[src/rtl/seven_seg_pkg.sv]
// Shared widths and digit storage types for the seven-segment scanner.
package seven_seg_pkg;

    localparam int unsigned NUM_DIGITS = 8;
    localparam int unsigned SEL_W      = 3;
    localparam int unsigned NIBBLE_W   = 4;

    typedef logic [NIBBLE_W-1:0] digit_t;
    typedef digit_t [NUM_DIGITS-1:0] digit_array_t;

endpackage

[src/rtl/tick_gen.sv]
// Slot prescaler: tick is high for the one cycle in which the count sits at TICK_DIV-1.
module tick_gen #(
    parameter int unsigned TICK_DIV = 100000
) (
    input  logic clk,
    input  logic rst,
    output logic tick
);

    localparam int unsigned CNT_W = (TICK_DIV > 2) ? $clog2(TICK_DIV) : 1;
    localparam logic [CNT_W-1:0] CNT_LAST     = CNT_W'(TICK_DIV - 1);
    localparam logic [CNT_W-1:0] CNT_PRE_LAST = CNT_W'(TICK_DIV - 2);

    logic [CNT_W-1:0] cnt;

    // tick is registered one count early so it lines up with cnt == TICK_DIV-1
    always_ff @(posedge clk or posedge rst) begin
        if (rst) begin
            cnt  <= '0;
            tick <= 1'b0;
        end else begin
            cnt  <= (cnt == CNT_LAST) ? '0 : cnt + CNT_W'(1);
            tick <= (cnt == CNT_PRE_LAST);
        end
    end

endmodule

[src/rtl/seven_seg_scanner.sv]
// Eight-digit multiplexed display scanner with a shadow store published atomically at frame boundaries.
module seven_seg_scanner
    import seven_seg_pkg::*;
#(
    parameter int unsigned TICK_DIV = 100000
) (
    input  logic                clk,
    input  logic                rst,
    input  logic                wr_valid,
    output logic                wr_ready,
    input  logic [SEL_W-1:0]    wr_addr,
    input  logic [NIBBLE_W-1:0] wr_data,
    input  logic                commit_req,
    output logic [NIBBLE_W-1:0] digit_code,
    output logic [SEL_W-1:0]    sel,
    output logic                frame_done
);

    localparam logic [SEL_W-1:0] LAST_SEL = SEL_W'(NUM_DIGITS - 1);

    logic         slot_tick;
    logic         boundary;
    logic         commit_pending;
    digit_array_t shadow;
    digit_array_t active;

    tick_gen #(.TICK_DIV(TICK_DIV)) u_tick_gen (
        .clk  (clk),
        .rst  (rst),
        .tick (slot_tick)
    );

    // wr_ready is held as the register; a pending commit is simply its inverse
    assign commit_pending = ~wr_ready;
    assign boundary       = slot_tick && (sel == LAST_SEL);

    always_ff @(posedge clk or posedge rst) begin
        if (rst) begin
            sel        <= '0;
            frame_done <= 1'b0;
            wr_ready   <= 1'b1;
            shadow     <= '0;
            active     <= '0;
        end else begin
            if (slot_tick) begin
                sel <= sel + SEL_W'(1);
            end
            frame_done <= boundary;

            if (wr_valid && wr_ready) begin
                shadow[wr_addr] <= wr_data;
            end

            // Whole-frame publish; shadow is frozen while pending so the copy is coherent
            if (boundary && commit_pending) begin
                active   <= shadow;
                wr_ready <= 1'b1;
            end else if (commit_req && !commit_pending) begin
                wr_ready <= 1'b0;
            end
        end
    end

    assign digit_code = active[sel];

endmodule

[config.mk]
export PLATFORM = ihp-sg13g2
export DESIGN_NAME = seven_seg_scanner
export DESIGN_NICKNAME = d
export VERILOG_FILES = /design/src/rtl/seven_seg_pkg.sv /design/src/rtl/tick_gen.sv /design/src/rtl/seven_seg_scanner.sv
export SDC_FILE = /design/constraint.sdc
export NUM_CORES = 1
export LEC_CHECK = 0
export BUFFER_PORTS_ARGS = -buffer_cell sg13g2_buf_4
export CORE_MARGIN = 22
export CORE_UTILIZATION = 59
export DETAILED_ROUTE_END_ITERATION = 10
export PLACE_DENSITY = 0.82
export SETUP_SLACK_MARGIN = 0.3
export SYNTH_ARGS = -nofsm -noshare
export SYNTH_HDL_FRONTEND = slang
export SYNTH_SLANG_ARGS = --single-unit
[constraint.sdc]
create_clock -name clk -period 2.6 [get_ports clk]
set_input_delay 0.39 -clock clk [delete_from_list [all_inputs] [get_ports clk]]
set_output_delay 0.39 -clock clk [all_outputs]
set_load 0.005 [all_outputs]
==> run_results.csv, run 1 <==
group,metric,value,unit
logic_synthesis,synth_top_area_cell,"dfrbpq_1",
global_routing,grt_use_metal2,15.3,%
timing,final_max_slew_viol_count,0,
global_routing,grt_pass1_wl,15300,microns
global_routing,grt_busiest_layer,"Metal2",
logic_synthesis,ys_seq_area_share,62.8,%
worst_hold_path,whs_path_depth,3,
timing,drv_fanout,1,
logic_synthesis,syn_area_per_cell,26.6,sq um
critical_path,critPathLaunchType,"flip-flop",
routing,drcViolationCount,0,
power,p_total,2690,uW
power,ir_worst_vdd,2430,uV
routing,wire_per_inst,30.0,microns
timing,finalHoldViolCount,0,
floorplanning,die-width,151,microns
timing,slew_headroom,83.9,%
routing,dr.first_iter.drc_count,117,
timing,period_share,73.0,%
floorplanning,num_rows,28,
critical_path,r2r-end,"active[3]",
routing,drt_wl_total,9380,microns
status,failed_checks,"max-fanout violations",
routing,wl_metal3,4050,microns
logic_synthesis,synth_commonest_cells,"dfrbpq_1 (87), mux2_1 (68), xnor2_1 (14), nor2_1 (12), nand2_1 (11)",
routing,drt-metal2-wl,5180,microns
layout,antenna_cells,0,
critical_path,rr_worst_depth,5,
global_routing,grt_max_degree,17,
clocking,cts_buffers,17,
place,port_buffers,19,
power,switchingPower,358,uW
logic_synthesis,syn_area,6790,sq um
critical_path,cp.arrival,1510,ps
clocking,h-tree-depth,4,
power,power.leakage,0.293,uW
clocking,postCtsSetupRepairBufs,0,
layout,drive_gt1_share,12.8,%
logic_synthesis,syn_nets,266,
critical_path,crit_required,2210,ps
critical_path,end_kind,"primary output",
floorplanning,start_util,59.9,%
status,outcome,"finished with violations",
logic_synthesis,ys_warn_count,1,
logic_synthesis,ys.flop_type,"dfrbpq_1",
power,internal_power,2330,uW
clocking,path_clk_slew,30,ps
place,gp_congestion,0.479,
timing,rsz0062_at_grt,"false",
clocking,clock_sinks,87,
critical_path,r2r_start,"sel[2]",
power,clockPowerShare,29.7,%
logic_synthesis,syn_inst,255,
floorplanning,fp.dieH,151,microns
layout,nets,316,
floorplanning,core,11300,sq um
timing,fmax,527,MHz
worst_hold_path,whs_endpoint,"wr_ready",
timing,fin_setup_tns,0,ps
timing,fin_skew,3.13,ps
routing,ant_nets,0,
routing,vias,2082,
routing,firstDrtPassIters,4,
global_routing,metal3_usage,9.06,%
layout,fillers,478,
critical_path,path_max_fanout,8,
global_routing,first_global_vias,2272,
worst_hold_path,holdCritPathClass,"input pin to flip-flop",
global_routing,grt-ovfl-total,0,
critical_path,rrSetupSlack,1190,ps
timing,fin_crit,1900,ps
logic_synthesis,yosysMostFrequentCell,"dfrbpq_1",
clocking,cts.path.max_buffers,2,
floorplanning,io_pins,20,
global_routing,grt_usage,5.90,%
routing,viasPerCell,6.67,
timing,setup_viol,0,
global_routing,antenna_found_initial,0,
global_routing,grt_util_metal4,0,%
logic_synthesis,yosys_register_bits,87,
power,power_density,357,nW/um^2
clocking,cts_resized,0,
routing,wl_metal4,145,microns
critical_path,crit_type,"flip-flop to primary output",
floorplanning,tapCellCount,0,
power,swShare,13.3,%
timing,worst_pin_slew,404,ps
logic_synthesis,yosys-top-cells-area,"dfrbpq_1 (63%), mux2_1 (18%), mux4_1 (4.5%), xnor2_1 (3.0%), buf_8 (1.4%)",
place,post-dp-hpwl,7000,microns
clocking,cts_tree,"built",
clocking,hold_buffers,0,
logic_synthesis,ys_types,26,
worst_hold_path,hp-start,"commit_req",
flow_run,drv_cap,0,
clocking,cts-root-buf,"buf_4",
clocking,clk_latency,330,ps
power,pwr-share-comb,1.8,%
logic_synthesis,yosys.area.top_type_share,62.8,%
floorplanning,die_area,22900,sq um
layout,area_growth,10.7,%
power,power_frac_seq,68.5,%
-- cells by family after synthesis --
logic type | Yosys count | synth area share, %
AOI/OAI and AO/OA | 4 | 0.534
xor gates and xnor gates | 17 | 3.63
buffers and inverters | 17 | 2.65
DFF | 87 | 62.8
muxes | 76 | 22.7
and+or+nand+nor | 54 | 7.75
-- registers in the layout (all words and copies together), names as in the netlist --
| register | flops |
|---|---|
| active | 32 |
| shadow | 32 |
| u_tick_gen.cnt | 17 |
| sel | 3 |
| frame_done | 1 |
| u_tick_gen.tick | 1 |
| wr_ready | 1 |
-- how the worst max path moves through the flow --
stage / startpoint / end / slack (ps)
floorplan: rst / active[0] / 500
global placement: sel[0] / digit_code[2] / 1110
finish: sel[0] / digit_code[2] / 700
global route: sel[0] / digit_code[2] / 600
CTS: sel[0] / digit_code[2] / 690
detailed placement: sel[0] / digit_code[2] / 1050
-- power groups by stage --
stage                     clock network (uW)  logic [uW]  registers, uW
after floorplan                            0        25.9           1860
after global placement                     0        47.2           1860
after detailed placement                   0        48.8           1860
after CTS                                812        49.4           1840
after global routing                     859        53.8           1840
final                                    797        48.8           1840
-- metal layers --
layer   vias up  part of all wire [%]
Metal4        0                   1.5
Metal2      946                    55
Metal5        -                     0
Metal1     1107                     -
Metal3       29                    43
-- final cells by class --
cell class | instances | area (sq um) | area share (%)
clock inverter | 9 | 49.0 | 0.652
inverter | 10 | 54.4 | 0.724
sequential | 87 | 4260 | 56.7
clock buffer | 17 | 392 | 5.21
multi-input combinational | 151 | 2350 | 31.2
timing repair buffer | 38 | 414 | 5.50
-- stage by stage --
stage                     hold slack, ps  std cells  cell area (sq um)  worst slack [ps]  utilization (%)
after CTS                            249        312               7520               688             66.4
after global placement               293        286               7080              1110             62.5
after floorplan                      268        255               6790               497                -
after global routing                 242        312               7520               602             66.4
final                                263        312               7520               702             66.4
after detailed placement             298        286               7080              1050             62.5
-- critical path, cell delays in order (launching register included) --
cell	delay [ps]
dfrbpq_1	260
buf_1	370
mux4_1	330
mux2_1	130
buf_4	80
-- cell usage in the layout (no fill, tap or decap), drive strengths merged --
master and count:
nand4 6, nor2b 1, dfrbpq 87, o21ai 3, or4 2, nand2 12
mux4 8, inv 19, buf 55, xor2 3, nor4 6, nor3 2
a21oi 1, nor2 12, nand2b 3, and3 1, or3 1, nand3 6
and4 2, mux2 68, xnor2 14
Note: power is estimated with default switching activity, not from simulation.
==> run 2: changes to the inputs <==
clock period = 1.97 ns   (was 2.6 ns; I/O delays follow)
==> run_results.csv, run 2 (same netlist as run 1, synthesis figures left out) <==
group,metric,value,unit
floorplanning,num_rows,28,
routing,viasPerCell,6.68,
timing,fin_skew,8.74,ps
status,failed_checks,"max-fanout violations",
clocking,cts.path.max_buffers,2,
place,post-dp-hpwl,6990,microns
routing,firstDrtPassIters,4,
routing,wl_metal4,141,microns
place,port_buffers,19,
timing,setup_viol,0,
clocking,clock_sinks,87,
worst_hold_path,holdCritPathClass,"input pin to flip-flop",
routing,drcViolationCount,0,
floorplanning,core,11300,sq um
place,placed_cells,288,
worst_hold_path,whs_path_depth,3,
flow_run,drv_cap,0,
critical_path,rr_worst_depth,4,
timing,fin_crit,1550,ps
routing,drt-metal2-wl,5370,microns
clocking,clk_latency,340,ps
critical_path,crit_required,1670,ps
global_routing,antenna_found_initial,0,
routing,ant_nets,0,
routing,dr.first_iter.drc_count,108,
critical_path,cp.arrival,1250,ps
layout,area_growth,11.1,%
floorplanning,io_pins,20,
clocking,path_clk_slew,30,ps
floorplanning,fp.dieH,151,microns
timing,fin_setup_tns,0,ps
floorplanning,die-width,151,microns
timing,final_max_slew_viol_count,0,
routing,vias,2098,
power,power.leakage,0.290,uW
timing,period_share,78.5,%
timing,slew_headroom,83.5,%
global_routing,grt-ovfl-total,0,
global_routing,grt_max_degree,17,
timing,rsz0062_at_grt,"false",
worst_hold_path,hp-start,"commit_req",
layout,final_cells,314,
global_routing,grt_pass1_wl,15300,microns
status,outcome,"finished with violations",
timing,fmax,647,MHz
worst_hold_path,whs_endpoint,"wr_ready",
floorplanning,die_area,22900,sq um
timing,finalHoldViolCount,0,
critical_path,crit_type,"flip-flop to primary output",
layout,antenna_cells,0,
layout,reg.largest.list,"active x32, shadow x32, u_tick_gen.cnt x17",
clocking,cts_tree,"built",
critical_path,r2r-end,"u_tick_gen.cnt[16]",
layout,nets,318,
routing,wire_per_inst,30.6,microns
global_routing,grt_usage,6.03,%
critical_path,end_kind,"primary output",
timing,drv_fanout,1,
power,p_total,3560,uW
routing,drt_wl_total,9620,microns
power,power_density,471,nW/um^2
power,ir_worst_vdd,2720,uV
floorplanning,start_util,59.9,%
layout,final_common_cell,"dfrbpq_1",
timing,worst_pin_slew,414,ps
clocking,cts_buffers,17,
global_routing,first_global_vias,2294,
routing,top_layer,"Metal4",
critical_path,path_max_fanout,8,
floorplanning,tapCellCount,0,
layout,final_cell_mix,"dfrbpq_1 (86), mux2_1 (68), buf_4 (21)",
critical_path,r2r_start,"u_tick_gen.cnt[0]",
critical_path,rrSetupSlack,660,ps
clocking,hold_buffers,0,
layout,drive_gt1_share,13.7,%
critical_path,critPathLaunchType,"flip-flop",
place,gp_congestion,0.476,
routing,wl_metal3,4110,microns
clocking,h-tree-depth,4,
clocking,cts-root-buf,"buf_4",
[run 2: cell count changes in the layout (fill, tap and decap cells not counted), sizes merged]
cell  delta
buf      +2
[run 2: power breakdown]
group          internal [uW]  switching (uW)  total, uW
sequential              2420            10.7       2430
combinational           29.6            36.4       66.1
clock                    626             436       1060
total                   3070             484       3560
[run 2: critical path, stage by stage (launching register included)]
cell	delay, ps
dfrbpq_1	300
buf_1	220
mux4_1	170
mux2_1	140
buf_4	90
[run 2: per-layer routing]
layer / vias up / track usage, %
Metal5: - / 0
Metal3: 27 / 9.21
Metal4: 0 / 0.119
Metal2: 966 / 15.6
Metal1: 1105 / -
[run 2: what timing repair did]
item,in CTS,in global routing
setup endpoints to repair,1,4
gates resized for setup,1,1
setup buffers,0,0
cloned,0,0
[run 2: through the flow]
step / util (%) / cell area [sq um] / hold WS, ps / worst slack [ps]
floorplan: - / 6790 / 268 / 708
global placement: 62.6 / 7100 / 288 / 658
detailed placement: 62.6 / 7100 / 298 / 660
CTS: 66.6 / 7540 / 154 / 334
global route: 66.6 / 7540 / 144 / 337
finish: 66.6 / 7540 / 167 / 423
[run 2: area by class of cell]
type                            count  area, sq um
Inverter                           10         56.2
Timing Repair Buffer               40          435
Multi-Input combinational cell    151         2350
Sequential cell                    87         4260
Clock inverter                      9         49.0
Fill cell                         474         3780
Clock buffer                       17          392
[run 2: worst max-delay path by stage]
stage / slack, ps / to / cells after the start / from
floorplan: 710 / active[0] / 1 / rst
global placement: 660 / shadow[20] / 5 / wr_valid
detailed placement: 660 / digit_code[1] / 4 / sel[0]
CTS: 330 / digit_code[1] / 4 / sel[0]
global route: 340 / digit_code[1] / 4 / sel[1]
finish: 420 / digit_code[1] / 4 / sel[1]
==> run 3: changes to the inputs <==
CORE_UTILIZATION = 53   (was 59)
PLACE_DENSITY = 0.78   (was 0.82)
clock period = 1.4 ns   (was 1.97 ns; I/O delays follow)
==> run_results.csv, run 3 (same netlist as run 1, synthesis figures left out) <==
group,metric,value,unit
status,outcome,"finished with violations",
status,failed_checks,"max-fanout violations",
layout,drive_gt1_share,20.0,%
timing,worst_pin_slew,251,ps
routing,drt_wl_total,10000,microns
layout,nets,344,
layout,area_growth,16.0,%
routing,wire_per_inst,29.5,microns
place,post-dp-hpwl,7330,microns
layout,fillers,538,
critical_path,crit_required,1190,ps
clocking,clock_sinks,87,
critical_path,path_max_fanout,5,
timing,rsz0062_at_grt,"true",
clocking,hold_buffers,0,
global_routing,grt_max_degree,17,
global_routing,grt_usage,5.87,%
power,ir_worst_vdd,5030,uV
floorplanning,core,12400,sq um
clocking,cts_buffers,17,
timing,fin_crit,1310,ps
floorplanning,die_area,24700,sq um
layout,final_common_cell,"dfrbpq_1",
flow_run,drv_cap,0,
timing,drv_fanout,1,
clocking,h-tree-depth,4,
global_routing,grt_pass1_wl,15700,microns
critical_path,r2r_start,"sel[0]",
routing,dr.first_iter.drc_count,109,
floorplanning,start_util,54.9,%
clocking,cts_tree,"built",
layout,multi_input_area,2410,sq um
power,p_total,5010,uW
place,port_buffers,19,
layout,reg.largest.list,"active x32, shadow x32, u_tick_gen.cnt x17",
worst_hold_path,holdCritPathClass,"input pin to flip-flop",
critical_path,end_kind,"primary output",
clocking,path_clk_slew,30,ps
floorplanning,num_rows,29,
timing,fin_skew,7.79,ps
timing,final_max_slew_viol_count,0,
global_routing,grt-ovfl-total,0,
critical_path,startpoint,"sel[0]",
timing,finalHoldViolCount,0,
routing,wl_metal3,4270,microns
timing,fin_setup_tns,0,ps
global_routing,antenna_found_initial,0,
routing,viasPerCell,6.48,
floorplanning,die-width,157,microns
critical_path,cp.arrival,1100,ps
timing,period_share,93.5,%
routing,drt-metal2-wl,5470,microns
place,gp_congestion,0.463,
floorplanning,fp.dieH,157,microns
timing,fmax,764,MHz
critical_path,critPathLaunchType,"flip-flop",
floorplanning,io_pins,20,
routing,firstDrtPassIters,4,
routing,drcViolationCount,0,
timing,setup_viol,0,
layout,seq_area,4270,sq um
layout,antenna_cells,0,
worst_hold_path,hp-start,"commit_req",
floorplanning,tapCellCount,0,
global_routing,first_global_vias,2390,
clocking,clk_latency,340,ps
clocking,cts.path.max_buffers,2,
power,power_density,636,nW/um^2
timing,slew_headroom,90.0,%
layout,final_cell_mix,"dfrbpq_1 (82), mux2_1 (68), buf_1 (33)",
power,power.leakage,0.341,uW
routing,ant_nets,0,
routing,wl_metal4,280,microns
routing,vias,2203,
clocking,cts-root-buf,"buf_4",
critical_path,crit_type,"flip-flop to primary output",
==> run 3: through the flow <==
stage	utilization [%]	instances	hold WS (ps)	setup slack, ps	instance area (sq um)
2_1_floorplan	-	255	268	395	6790
3_3_place_gp	58.1	297	285	185	7180
3_5_place_dp	58.1	297	289	170	7180
4_1_cts	62.6	332	70.3	75.9	7740
5_1_grt	63.7	340	61.2	25.4	7880
6_report	63.7	340	78.0	91.0	7880
==> run 3: path summary, 6_finish.rpt <==
| path | endpoint | slack [ps] | cells past startpoint |
|---|---|---|---|
| setup / recovery | digit_code[1] | 90 | 4 |
| hold / removal | wr_ready | 80 | 3 |
| setup reg to reg | active[18] | 330 | 6 |
| hold reg to reg | sel[0] | 290 | 1 |
| max in group asynchronous | active[13] | 880 | 4 |
| min in group asynchronous | shadow[24] | 90 | 2 |
==> run 3: final cells by class <==
type | count | share of cell area, %
sequential | 87 | 54.2
multi-input combinational | 151 | 30.6
timing repair buffer | 66 | 8.87
clock buffer | 17 | 4.97
inverter | 10 | 0.760
clock inverter | 9 | 0.622
==> run 3: worst max-delay path, cell delays in order, from the launching register on <==
cell and delay (ps):
dfrbpq_2 210, buf_8 90, mux4_1 250, mux2_1 130, buf_4 80
==> run 3: report_power, final <==
group          internal [uW]  switching (uW)
clock network            881             615
registers               3400            16.5
logic                   45.0            53.5
==> run 3: what timing repair did <==
item	CTS	global route
setup endpoints to repair	33	62
setup buffers	9	8
pin swaps	3	5
cloned	0	0
resized for setup	12	14
==> run 3: layer usage <==
| metal | part of all wire (%) | track usage (%) | vias up |
|---|---|---|---|
| Metal2 | 55 | 15.2 | 1014 |
| Metal5 | 0 | 0 | - |
| Metal3 | 43 | 9.08 | 36 |
| Metal4 | 2.8 | 0 | 0 |
| Metal1 | - | - | 1153 |
